<file path="src/rtl/nibble_add_sched_pkg.sv">
// nibble_add_sched_pkg: shared state enum, nibble width, default size and requester-id type
package nibble_add_sched_pkg;
  typedef enum logic [1:0] {IDLE, RUN, DONE} state_t;
  localparam int NIBBLE_W = 4;
  localparam int DEFAULT_NIBBLES = 4;
  typedef logic req_id_t;
endpackage

</file>
<file path="src/rtl/nibble_adder.sv">
// nibble_adder: 4-bit ripple-carry adder of four full-adder cells (a, b, cin -> s, cout)
module nibble_adder
  import nibble_add_sched_pkg::*;
(
  input  logic [NIBBLE_W-1:0] a,
  input  logic [NIBBLE_W-1:0] b,
  input  logic                cin,
  output logic [NIBBLE_W-1:0] s,
  output logic                cout
);
  logic [NIBBLE_W:0] c;
  assign c[0] = cin;
  for (genvar i = 0; i < NIBBLE_W; i++) begin : g_fa
    assign s[i]   = a[i] ^ b[i] ^ c[i];
    assign c[i+1] = (a[i] & b[i]) | (c[i] & (a[i] ^ b[i]));
  end
  assign cout = c[NIBBLE_W];
endmodule

</file>
<file path="src/rtl/nibble_add_sched.sv">
// nibble_add_sched: round-robin shares one nibble adder between req0/req1 (valid/ready, a, b, cin) and returns {rsp_cout, rsp_s}, rsp_id on a valid/ready response port
module nibble_add_sched
  import nibble_add_sched_pkg::*;
#(
  parameter int NIBBLES = DEFAULT_NIBBLES
) (
  input  logic                       clk,
  input  logic                       rst,
  input  logic                       req0_valid,
  output logic                       req0_ready,
  input  logic [NIBBLE_W*NIBBLES-1:0] req0_a,
  input  logic [NIBBLE_W*NIBBLES-1:0] req0_b,
  input  logic                       req0_cin,
  input  logic                       req1_valid,
  output logic                       req1_ready,
  input  logic [NIBBLE_W*NIBBLES-1:0] req1_a,
  input  logic [NIBBLE_W*NIBBLES-1:0] req1_b,
  input  logic                       req1_cin,
  output logic                       rsp_valid,
  input  logic                       rsp_ready,
  output logic                       rsp_id,
  output logic [NIBBLE_W*NIBBLES-1:0] rsp_s,
  output logic                       rsp_cout
);
  localparam int W  = NIBBLE_W * NIBBLES;
  localparam int IW = NIBBLES > 1 ? $clog2(NIBBLES) : 1;
  state_t          state_q, state_d;
  req_id_t         last_q, last_d, id_q, id_d, grant;
  logic [IW-1:0]   idx_q, idx_d;
  logic            carry_q, carry_d, acc, nib_c;
  logic [W-1:0]    a_q, a_d, b_q, b_d, sum_q, sum_d;
  logic [NIBBLE_W-1:0] nib_s;
  assign grant      = (req0_valid && req1_valid) ? ~last_q : req1_valid;
  assign req0_ready = state_q == IDLE && grant == 1'b0 && !rst;
  assign req1_ready = state_q == IDLE && grant == 1'b1 && !rst;
  assign acc        = grant ? req1_valid && req1_ready : req0_valid && req0_ready;
  nibble_adder u_add (
    .a    (a_q[NIBBLE_W*idx_q +: NIBBLE_W]),
    .b    (b_q[NIBBLE_W*idx_q +: NIBBLE_W]),
    .cin  (carry_q),
    .s    (nib_s),
    .cout (nib_c)
  );
  always_comb begin
    state_d = state_q;
    last_d  = last_q;
    id_d    = id_q;
    idx_d   = idx_q;
    carry_d = carry_q;
    a_d     = a_q;
    b_d     = b_q;
    sum_d   = sum_q;
    if (state_q == IDLE && acc) begin
      state_d = RUN;
      a_d     = grant ? req1_a : req0_a;
      b_d     = grant ? req1_b : req0_b;
      carry_d = grant ? req1_cin : req0_cin;
      last_d  = grant;
      id_d    = grant;
      idx_d   = '0;
      sum_d   = '0;
    end else if (state_q == RUN) begin
      sum_d[NIBBLE_W*idx_q +: NIBBLE_W] = nib_s;
      carry_d = nib_c;
      state_d = idx_q == IW'(NIBBLES - 1) ? DONE : RUN;
      idx_d   = idx_q == IW'(NIBBLES - 1) ? '0 : idx_q + 1'b1;
    end else if (state_q == DONE && rsp_ready) begin
      state_d = IDLE;
    end
  end
  always_ff @(posedge clk) begin
    if (rst) begin
      state_q <= IDLE;
      last_q  <= 1'b1;
      id_q    <= 1'b0;
      idx_q   <= '0;
      carry_q <= 1'b0;
      a_q     <= '0;
      b_q     <= '0;
      sum_q   <= '0;
    end else begin
      state_q <= state_d;
      last_q  <= last_d;
      id_q    <= id_d;
      idx_q   <= idx_d;
      carry_q <= carry_d;
      a_q     <= a_d;
      b_q     <= b_d;
      sum_q   <= sum_d;
    end
  end
  assign rsp_valid = state_q == DONE;
  assign rsp_s     = sum_q;
  assign rsp_cout  = carry_q;
  assign rsp_id    = id_q;
endmodule

</file>
<file path="config.mk">
export PLATFORM = ihp-sg13g2
export DESIGN_NAME = nibble_add_sched
export DESIGN_NICKNAME = d
export VERILOG_FILES = /design/src/rtl/nibble_add_sched_pkg.sv /design/src/rtl/nibble_adder.sv /design/src/rtl/nibble_add_sched.sv
export SDC_FILE = /design/constraint.sdc
export NUM_CORES = 1
export LEC_CHECK = 0
export ABC_AREA = 0
export CAP_MARGIN = 20
export CORE_MARGIN = 20
export CORE_UTILIZATION = 50
export DETAILED_ROUTE_END_ITERATION = 7
export DONT_BUFFER_PORTS = 1
export PLACE_DENSITY = 0.67
export SETUP_SLACK_MARGIN = 0.15
export SLEW_MARGIN = 20
export SYNTH_ARGS = -nofsm -noshare
export SYNTH_HDL_FRONTEND = slang
export SYNTH_SLANG_ARGS = --single-unit
</file>
<file path="constraint.sdc">
create_clock -name clk -period 3.2 [get_ports clk]
set_clock_uncertainty 0.05 [all_clocks]
set_input_delay 0.16 -clock clk [delete_from_list [all_inputs] [get_ports clk]]
set_output_delay 0.16 -clock clk [all_outputs]
set_load 0.01 [all_outputs]
</file>
==> impl_results.md, run 1 <==
- Final Hold Viols: 0
- Core Footprint: 10800 sq um
- CP endpoint: rsp_s[7]$_SDFFE_PP0P_
- Reg2reg path depth: 7
- First-pass GRT wire length: 16.4 mm
- Max Clk Rate: 513 MHz
- Avg WL per Cell: 27.0 microns
- Clk Latency, worst-skew pair: 230 ps
- DIE WIDTH: 147 microns
- Slew headroom: 84.2%
- Static leakage: 319 nW
- Most frequent cells in the layout: dfrbpq_1 (55), tiehi (55), a21oi_1 (51)
- Drt total wl: 10.8 mm
- GRT overflow: 0
- Status: complete, no violations
- Row count: 27
- Vias in the first global route: 2387
- CTS buffer count: 9
- TritonCTS clock tree: done
- Clk buf depth: 2
- DRC viols: 0
- Post-DP HPWL: 8.83 mm
- Pre-CTS WS: 1290 ps
- Crit path max fanout: 8
- Worst setup path startpoint: idx_q[0]$_SDFFE_PP0P_
- Max-cap violations: 0
- Routed Antenna Nets: 0
- Initial antenna violation count: 0
- Tapcells: 0
- R2r setup slk: 1250 ps
- Seq cells post-synth: 55
- Initial drt markers: 104
- Routed via count: 2404
- Crit Reg-Reg Endpoint: rsp_s[7]$_SDFFE_PP0P_
- Clock Sinks: 55
- Avg Vias per Cell: 6.00
- Required time of the critical path: 3240 ps
- Unique cell type count in the Yosys netlist: 29
- Final period utilization: 60.9%
- Resize count post-CTS: 0
- Power Density: 241 nW/um^2
- Die Span Y: 147 microns
- Max-fanout violation count: 0
- CP Capture Type: flip-flop
- Critical path class: reg -> reg
- CP Data Arrival Time: 1990 ps
- Hold WC Path Type: in -> reg
- Syn Inst Count: 335
- Min Clock Period, post-route: 1950 ps
- Setup ws final: 1250 ps
- Clock-pin slew on the worst setup and hold paths: 50 ps
- Die area: 21500 sq um
- Setup TNS Final: 0 ps
- IO Pins: 92
- All-layer global routing usage: 6.90%
- Antenna cells: 0
- GPL Wtd Cong: 0.559
- P&R area growth vs syn: 8.47%
- Syn Area/Cell: 17.0 sq um
- Share of layout cells above drive strength 1: 2.99%
- Slew Limit Fails: 0
- Worst slew pin tran: 397 ps
- Post-synthesis sequential area ratio: 47.4%
- Final net count: 473
- RSZ-0062 raised after global routing: no
- Post-CTS setup buffers: 0
- Hold path start: rst
- TritonRoute pass-1 iters: 4
- Root buf cell: buf_4
- Largest net degree at the start of global routing: 40
- Startpoint Class: flip-flop
- Input/output buffers: 0
- Yosys warnings: 1
- Initial Util: 52.5%
- Origin of the critical flop-to-flop path: idx_q[0]$_SDFFE_PP0P_
- Cell Area, Synth: 5680 sq um
- Hold_buf cts: 1
- Peak VDD IR: 1.54 mV
- Final setup viols: 0
- Htree depth: 3
## metrics by stage
step / utilization [%] / total power, mW / instances / cell area (sq um) / hold slack [ps]
after floorplan: - / 1.22 / 389 / 6070 / 224
after CTS: 56.7 / 1.50 / 400 / 6140 / 4.04
after global routing: 56.9 / 1.55 / 401 / 6160 / 0.180
after detailed placement: 55.3 / 1.26 / 389 / 5990 / 196
final: 56.9 / 1.49 / 401 / 6160 / 12.8
after global placement: 55.3 / 1.25 / 389 / 5990 / 198
## cells by family after synthesis
family / Yosys count / synth area share (%)
other cells: 1 / 0.128
buf+inv: 29 / 4.95
flops: 55 / 47.4
simple gates: 129 / 22.1
xor+xnor: 8 / 2.04
mux: 10 / 6.04
compound gates: 103 / 17.3
## routing by layer
metal	up-vias	wire, microns	GRT usage [%]
Metal5	-	12	0
Metal4	4	237	0.0859
Metal3	46	4870	10.9
Metal2	1039	5710	17.5
Metal1	1315	-	-
## critical path, cell delays in order (launching register included)
cell and delay [ps]:
dfrbpq_1 350, buf_1 300, mux4_1 280, nor2_1 80, nor3_2 210, or3_1 170, nand4_1 190, a221oi_1 180
## registers in the layout (all words and copies together) (netlist names)
signal / count
a_q: 16
b_q: 16
idx_q: 2
last_q: 1
rsp_cout: 1
rsp_id: 1
rsp_s: 16
state_q: 2
## how the worst min path moves through the flow
stage                                 end  slack, ps  cells after the start
detailed placement  rsp_cout$_SDFFE_PP0P_        200                      1
global route          b_q[7]$_SDFFE_PP0P_        0.2                      2
global placement    rsp_cout$_SDFFE_PP0P_        200                      1
floorplan             a_q[4]$_SDFFE_PP0P_        220                      2
CTS                   a_q[2]$_SDFFE_PP0P_          4                      2
finish                a_q[0]$_SDFFE_PP0P_         10                      2
## report_power, final
group | switching (mW) | internal, mW
Sequential | 0.0299 | 0.998
Combinational | 0.119 | 0.0966
Clock | 0.139 | 0.105
Total | 0.288 | 1.20
## synth_stat cells (all sizes together)
cell type | n | share of area (%)
and3 | 1 | 0.22
a21oi | 52 | 8.4
buf | 24 | 4.5
tiehi | 1 | 0.13
nand4 | 1 | 0.19
nand3 | 2 | 0.32
xnor2 | 8 | 2.0
inv | 5 | 0.48
a221oi | 4 | 1.0
nor3 | 2 | 0.45
nand2 | 25 | 3.2
mux4 | 8 | 5.4
nor2b | 5 | 0.80
dfrbpq | 55 | 47
or2 | 2 | 0.32
and2 | 33 | 5.3
nand3b | 36 | 8.1
a21o | 5 | 1.1
nand2b | 4 | 0.64
mux2 | 2 | 0.67
nor4 | 3 | 0.58
o21ai | 42 | 6.7
or3 | 2 | 0.45
nor2 | 13 | 1.7
## final cells by class
| cell class | count | area [sq um] |
|---|---|---|
| Fill cell | 584 | 4670 |
| Multi-Input combinational cell | 250 | 2700 |
| Sequential cell | 55 | 2690 |
| Tie cell | 55 | 399 |
| Timing Repair Buffer | 26 | 207 |
| Clock buffer | 9 | 131 |
| Inverter | 5 | 27.2 |
| Clock inverter | 1 | 5.44 |
No activity file was read; power rests on OpenSTA's default activity.
==> run 2, diff against run 1 <==
--- a/config.mk
+++ b/config.mk
@@ -5,13 +5,13 @@
 export SDC_FILE = /design/constraint.sdc
 export NUM_CORES = 1
 export LEC_CHECK = 0
-export ABC_AREA = 0
+export ABC_AREA = 1
 export CAP_MARGIN = 20
 export CORE_MARGIN = 20
 export CORE_UTILIZATION = 50
 export DETAILED_ROUTE_END_ITERATION = 7
 export DONT_BUFFER_PORTS = 1
-export PLACE_DENSITY = 0.67
+export PLACE_DENSITY = 0.68
 export SETUP_SLACK_MARGIN = 0.15
 export SLEW_MARGIN = 20
 export SYNTH_ARGS = -nofsm -noshare
==> constraint.sdc (replaced) <==
create_clock -name clk -period 1.8 [get_ports clk]
set_clock_uncertainty 0.05 [all_clocks]
set_input_delay 0.09 -clock clk [delete_from_list [all_inputs] [get_ports clk]]
set_output_delay 0.09 -clock clk [all_outputs]
set_load 0.01 [all_outputs]
==> run 2 against run 1 <==
Synthesized cell count is 3.6% higher; final cell count is 21% higher; combinational power is 110% higher; largest power group unchanged; sequential power is 82% higher; power is 85% higher; hold slack worse by 3.8 ps; global-route usage is 1.7 points higher; final area is 9.9% higher; wire length is 14% higher; critical path depth is 6 higher; sequential cell count stayed put; highest routed layer is now Metal4; first-iteration DRC count is 99% higher.
==> impl_results.md, run 2 <==
- Startpoint Class: flip-flop
- Initial antenna violation count: 0 (unchanged)
- Avg Vias per Cell: 5.63 (-6.0%)
- Clock-pin slew on the worst setup and hold paths: 50 ps (about the same)
- Antenna cells: 0 (unchanged)
- Routed via count: 2732 (+14%)
- Combinational fraction of design power: 16.1% (+1.6 points)
- Slew headroom: 87.2% (+3.0 points)
- Final net count: 557 (+18%)
- Hold path start: req1_valid
- Required time of the critical path: 1860 ps (-1380 ps)
- Share of layout cells above drive strength 1: 5.57% (+2.6 points)
- Share of the synthesized area in the top cell type: 52.1% (+4.6 points)
- TritonRoute pass-1 iters: 6 (+2)
- Unique cell type count in the Yosys netlist: 23 (-21%)
- Post-DP HPWL: 8.93 mm (+1.2%)
- Routed Antenna Nets: 0 (unchanged)
- Clk Latency, worst-skew pair: 240 ps (about the same)
- First-pass GRT wire length: 18.7 mm (+14%)
- Initial Util: 52.0% (-0.49 points)
- Row count: 26 (-3.7%)
- CTS buffer count: 9 (unchanged)
- Area occupied by multi-input gates: 2160 sq um (-20%)
- Max-cap violations: 0 (unchanged)
- Cell Area, Synth: 5170 sq um (-8.9%)
- Initial drt markers: 207 (+99%)
- Die Span Y: 142 microns (-3.3%)
- Critical path class: reg -> reg
- Clock Sinks: 55 (unchanged)
- P&R area growth vs syn: 30.9%
- Switching fraction of total power: 20.6% (+1.2 points)
- Worst setup path startpoint: idx_q[0]$_SDFFE_PP0P_
- Total Power: 2.75 mW (+85%)
- Hold WC Path Type: in -> reg
- IO Pins: 92 (unchanged)
- Status: complete, no violations
- Main flop type after synthesis: dfrbpq_1
- Yosys warnings: 1 (unchanged)
- Max-fanout violation count: 0 (unchanged)
- DRC viols: 0 (unchanged)
- Fillers: 482 (-17%)
- Drt total wl: 12.3 mm (+14%)
- Largest net degree at the start of global routing: 9 (-78%)
- Clk buf depth: 2 (unchanged)
- Setup TNS Final: 0 ps (unchanged)
- Clock share of power: 16.0% (-0.4 points)
- Dominant cells by area after synthesis: dfrbpq_1 (52%), o21ai_1 (15%), nand2_1 (7.9%)
- Switching power total: 0.565 mW (+96%)
- Core Footprint: 9950 sq um (-8.1%)
- RSZ-0062 raised after global routing: no
- Min Clock Period, post-route: 1510 ps (-438 ps)
- Htree depth: 3 (unchanged)
- Commonest non-fill, non-tap cell in the layout: o21ai_1
- Final setup viols: 0 (unchanged)
- Input/output buffers: 0 (unchanged)
- Power Density: 405 nW/um^2 (+68%)
- GPL Wtd Cong: 0.532 (-4.7%)
- Final period utilization: 83.9% (+23 points)
- Count leader, synth: o21ai_1
- Synth area leader: dfrbpq_1
- Post-synthesis sequential area ratio: 52.1% (+4.6 points)
- Max Clk Rate: 662 MHz (+29%)
- Crit path max fanout: 6 (-2)
- Syn Area/Cell: 14.9 sq um (-12%)
- Sequential Area: 2700 sq um (+0.13%)
- All-layer global routing usage: 8.62% (+1.7 points)
- GRT overflow: 0 (unchanged)
- Seq cells post-synth: 55 (unchanged)
- DIE WIDTH: 142 microns (-3.3%)
- Commonest cells in the netlist: o21ai_1 (88), nand2_1 (56), dfrbpq_1 (55)
- Most frequent cells in the layout: o21ai_1 (88), dlygate4sd3_1 (62), nand2_1 (56)
- Peak VDD IR: 7.18 mV (+370%)
- TritonCTS clock tree: done
- Die area: 20100 sq um (-6.5%)
- Final Hold Viols: 0 (unchanged)
- Origin of the critical flop-to-flop path: idx_q[0]$_SDFFE_PP0P_
- Tapcells: 0 (unchanged)
- Worst slew pin tran: 321 ps (-75.5 ps)
- Root buf cell: buf_4
- Avg WL per Cell: 25.4 microns (-5.9%)
- Static leakage: 242 nW (-24%)
- Syn Inst Count: 347 (+3.6%)
- Vias in the first global route: 2748 (+15%)
- CP Capture Type: flip-flop
- Internal power: 2.18 mW (+82%)
- Seq pwr share: 67.9% (-1.2 points)
- Slew Limit Fails: 0 (unchanged)
- CP Data Arrival Time: 1570 ps (-420 ps)
## run 2: cell count changes after synthesis, sizes merged, moves of 6 or more
| cell | before | now |
|---|---|---|
| nand2 | 25 | 59 |
| nand3b | 36 | 0 |
| and2 | 33 | 2 |
| o21ai | 42 | 88 |
| a21oi | 52 | 27 |
| a22oi | 0 | 6 |
| nor2 | 13 | 47 |
| inv | 5 | 22 |
| nand3 | 2 | 10 |
| mux4 | 8 | 0 |
| buf | 24 | 17 |
## run 2: repair_timing
action,CTS,global route
gates resized for setup,0,4
setup endpoints to repair,0,20
setup buffers,0,3
hold buffers,62,0
hold endpoints to repair,37,0
## run 2: through the flow
| step | cell area (sq um) | utilization [%] | hold WS (ps) | worst slack, ps | instances |
|---|---|---|---|---|---|
| 5_1_grt | 6770 | 68.0 | 2.11 | 143 | 485 |
| 2_1_floorplan | 5560 | - | 163 | 522 | 401 |
| 3_3_place_gp | 5590 | 56.2 | 187 | 249 | 410 |
| 3_5_place_dp | 5590 | 56.2 | 183 | 236 | 410 |
| 4_1_cts | 6740 | 67.7 | 7.04 | 214 | 482 |
| 6_report | 6770 | 68.0 | 8.96 | 289 | 485 |
## run 2: area by class of cell
class / count / area share [%]
multi-input combinational: 252 / 31.9
timing repair buffer: 91 / 18.5
tie: 55 / 5.89
clock inverter: 1 / 0.0804
clock buffer: 9 / 1.93
sequential: 55 / 39.8
inverter: 22 / 1.85
## run 2: worst paths after layout
| path | to | cells after the start | slack (ps) |
|---|---|---|---|
| max | rsp_s[11]$_SDFFE_PP0P_ | 13 | 290 |
| min reg2reg | b_q[15]$_SDFFE_PP0P_ | 2 | 250 |
| min | state_q[0]$_SDFFE_PP0P_ | 2 | 9 |
| max reg2reg | rsp_s[11]$_SDFFE_PP0P_ | 13 | 290 |
## run 2: kinds of logic after synthesis
logic type	Yosys count	synth area share, %
other cells	1	0.140
flops	55	52.1
compound gates	122	21.7
xor+xnor	6	1.68
simple gates	124	18.5
buf+inv	39	5.96
## run 2: power groups by stage
stage | Combinational [mW] | Sequential, mW | Clock [mW]
after floorplan | 0.264 | 1.86 | 0
after global placement | 0.333 | 1.89 | 0
after detailed placement | 0.339 | 1.89 | 0
after CTS | 0.424 | 1.87 | 0.456
after global routing | 0.491 | 1.87 | 0.490
final | 0.441 | 1.87 | 0.440
## run 2: routing by layer
layer,routed length [microns],up-vias,global-route usage (%)
Metal5,0,-,0
Metal4,566,0,0.189
Metal3,4710,104,11.8
Metal2,7040,1197,24.2
Metal1,-,1431,-
## run 2: critical path, cell delays in order (launching register included)
cell and delay (ps):
dfrbpq_2 220, buf_2 120, nor2_2 150, nand2_1 80, nand2_1 50, nor2_1 50
nor2_1 90, a21oi_1 70, o21ai_1 170, nand2_1 90, nand2_1 50, nand2_2 60
nand2_2 70, a21oi_1 70
==> run 3, diff against run 2 <==
--- a/config.mk
+++ b/config.mk
@@ -11,7 +11,7 @@
 export CORE_UTILIZATION = 50
 export DETAILED_ROUTE_END_ITERATION = 7
 export DONT_BUFFER_PORTS = 1
-export PLACE_DENSITY = 0.68
+export PLACE_DENSITY = 0.7
 export SETUP_SLACK_MARGIN = 0.15
 export SLEW_MARGIN = 20
 export SYNTH_ARGS = -nofsm -noshare
==> constraint.sdc (replaced) <==
create_clock -name clk -period 1.2 [get_ports clk]
set_clock_uncertainty 0.05 [all_clocks]
set_input_delay 0.06 -clock clk [delete_from_list [all_inputs] [get_ports clk]]
set_output_delay 0.06 -clock clk [all_outputs]
set_load 0.01 [all_outputs]
==> run 3 against run 2 <==
The run now ends with negative setup slack unresolved; utilization rose by 6.7 points; first-iteration DRC count fell by 7.7%; register-to-register slack got worse by 510 ps; largest power group unchanged; count of clock-buffer cells in the layout rose by 6; sequential power rose by 50%; wire length rose by 9.8%; die area did not move; critical endpoint is now rsp_s[3]$_SDFFE_PP0P_; global-route usage rose by 0.61 points; clock power rose by 67%.
==> impl_results.md, run 3 (synthesized netlist as in run 2, its figures left out) <==
- Status: finished with violations
- Failing checks: negative setup slack
- Most frequent cells in the layout: o21ai_1 (88), dlygate4sd3_1 (65), tiehi (55)
- TritonCTS clock tree: done
- Final setup viols: 17 (+17)
- DIE WIDTH: 142 microns (unchanged)
- Sequential Area: 2700 sq um (about the same)
- Setup ws final: -219 ps (-509 ps)
- Clock-pin slew on the worst setup and hold paths: 60 ps (about the same)
- First-pass GRT wire length: 20.2 mm (+8.1%)
- Fillers: 455 (-5.6%)
- RSZ-0062 raised after global routing: yes
- Pre-CTS WS: -194 ps (-430 ps)
- Clock Sinks: 55 (unchanged)
- Required time of the critical path: 1260 ps (-600 ps)
- Max Clk Rate: 704 MHz (+6.4%)
- Final Hold Viols: 0 (unchanged)
- Clk Latency, worst-skew pair: 240 ps (about the same)
- Critical path class: reg -> reg
- Antenna cells: 0 (unchanged)
- Routed via count: 3040 (+11%)
- Avg WL per Cell: 25.0 microns (-1.5%)
- All-layer global routing usage: 9.23% (+0.61 points)
- GPL Wtd Cong: 0.556 (+4.4%)
- Worst Hold Endpoint: rsp_cout$_SDFFE_PP0P_
- Hold depth: 4 (+2)
- TritonRoute pass-1 iters: 4 (-2)
- Largest net degree at the start of global routing: 9 (unchanged)
- Max-fanout violation count: 0 (unchanged)
- Die Span Y: 142 microns (unchanged)
- CP Capture Type: flip-flop
- Hold WC Path Type: in -> reg
- Initial Util: 52.0% (unchanged)
- Root buf cell: buf_4
- Reg2reg path depth: 10 (-3)
- Commonest non-fill, non-tap cell in the layout: o21ai_1
- R2r setup slk: -220 ps (-510 ps)
- Max-cap violations: 0 (unchanged)
- DP Area: 5910 sq um (+5.8%)
- Cells after DPL: 448 (+9.3%)
- Slew Limit Fails: 0 (unchanged)
- P&R area growth vs syn: 43.7%
- Worst slew pin tran: 204 ps (-117 ps)
- Final net count: 607 (+9.0%)
- Power Density: 588 nW/um^2 (+45%)
- Final Util: 74.7% (+6.7 points)
- Origin of the critical flop-to-flop path: idx_q[1]$_SDFFE_PP0P_
- Hold path start: req0_cin
- Crit path max fanout: 8 (+2)
- Slew headroom: 91.9% (+4.7 points)
- Core Footprint: 9950 sq um (unchanged)
- Vias in the first global route: 2982 (+8.5%)
- Area occupied by multi-input gates: 2280 sq um (+5.5%)
- Initial drt markers: 191 (-7.7%)
- Peak VDD IR: 6.45 mV (-10%)
- Min Clock Period, post-route: 1420 ps (-91.4 ps)
- DRC viols: 0 (unchanged)
- Finished Cell Area: 7440 sq um (+9.8%)
- Post-DP HPWL: 9.36 mm (+4.8%)
- Final period utilization: 118% (+34 points)
- Final hold slack: 41.0 ps (+32.0 ps)
- Total Power: 4.37 mW (+59%)
- CP Data Arrival Time: 1480 ps (-90 ps)
- Static leakage: 211 nW (-13%)
- Clk buf depth: 2 (unchanged)
- CTS buffer count: 9 (unchanged)
- Crit Reg-Reg Endpoint: rsp_s[3]$_SDFFE_PP0P_
- Post-route insts no fill: 541 (+12%)
- Tapcells: 0 (unchanged)
- Row count: 26 (unchanged)
- Setup TNS Final: -2680 ps (-2680 ps)
- Input/output buffers: 0 (unchanged)
- Routed Antenna Nets: 0 (unchanged)
- GRT overflow: 0 (unchanged)
- Avg Vias per Cell: 5.62 (-0.24%)
- Drt total wl: 13.5 mm (+9.8%)
- Initial antenna violation count: 0 (unchanged)
- Startpoint Class: flip-flop
- Htree depth: 3 (unchanged)
- Die area: 20100 sq um (unchanged)
- Share of layout cells above drive strength 1: 14.2% (+8.7 points)
- IO Pins: 92 (unchanged)
[run 3: critical path: stages (launching register included)]
cell	delay, ps
dfrbpq_2	270
buf_1	110
nand2_2	60
o21ai_1	120
nor2_2	60
xnor2_1	110
o21ai_1	180
nand2_2	90
nand3_1	90
nand2_2	80
a21oi_1	80
[run 3: worst max path at each step]
stage / depth (start not counted) / start / end
3_5_place_dp: 10 / idx_q[0]$_SDFFE_PP0P_ / rsp_s[3]$_SDFFE_PP0P_
3_3_place_gp: 10 / idx_q[0]$_SDFFE_PP0P_ / rsp_s[7]$_SDFFE_PP0P_
5_1_grt: 10 / idx_q[1]$_SDFFE_PP0P_ / rsp_s[11]$_SDFFE_PP0P_
2_1_floorplan: 13 / idx_q[1]$_SDFFE_PP0P_ / rsp_s[15]$_SDFFE_PP0P_
6_report: 10 / idx_q[1]$_SDFFE_PP0P_ / rsp_s[3]$_SDFFE_PP0P_
4_1_cts: 11 / idx_q[1]$_SDFFE_PP0P_ / rsp_s[11]$_SDFFE_PP0P_
[run 3: layout make-up]
| class | instances | area share, % |
|---|---|---|
| flip-flops and latches | 55 | 36.3 |
| multi-input cells | 252 | 30.7 |
| repair buffers | 141 | 23.4 |
| tie cells | 55 | 5.37 |
| clock buffers | 15 | 2.34 |
| inverters | 22 | 1.83 |
| clock inverters | 1 | 0.0732 |
[run 3: power breakdown]
group          switching, mW  internal (mW)
clock                  0.400          0.335
sequential            0.0927           2.71
combinational          0.446          0.390
total                  0.939           3.43
[run 3: repair_timing]
item | 4_1_cts | 5_1_grt
setup buffers | 5 | 6
gates resized for setup | 27 | 18
setup endpoints to repair | 49 | 54
hold buffers | 66 | 0
pin swaps | 4 | 12
hold endpoints to repair | 37 | 0
[run 3: metal layers]
layer   share of wire, %  track usage (%)  vias to the layer above  routed length [microns]
Metal1                 -                -                     1531                        -
Metal2                57             26.1                     1391                     7650
Metal3                38             12.3                      118                     5120
Metal4               5.7            0.353                        0                      765
Metal5                 0                0                        -                        0
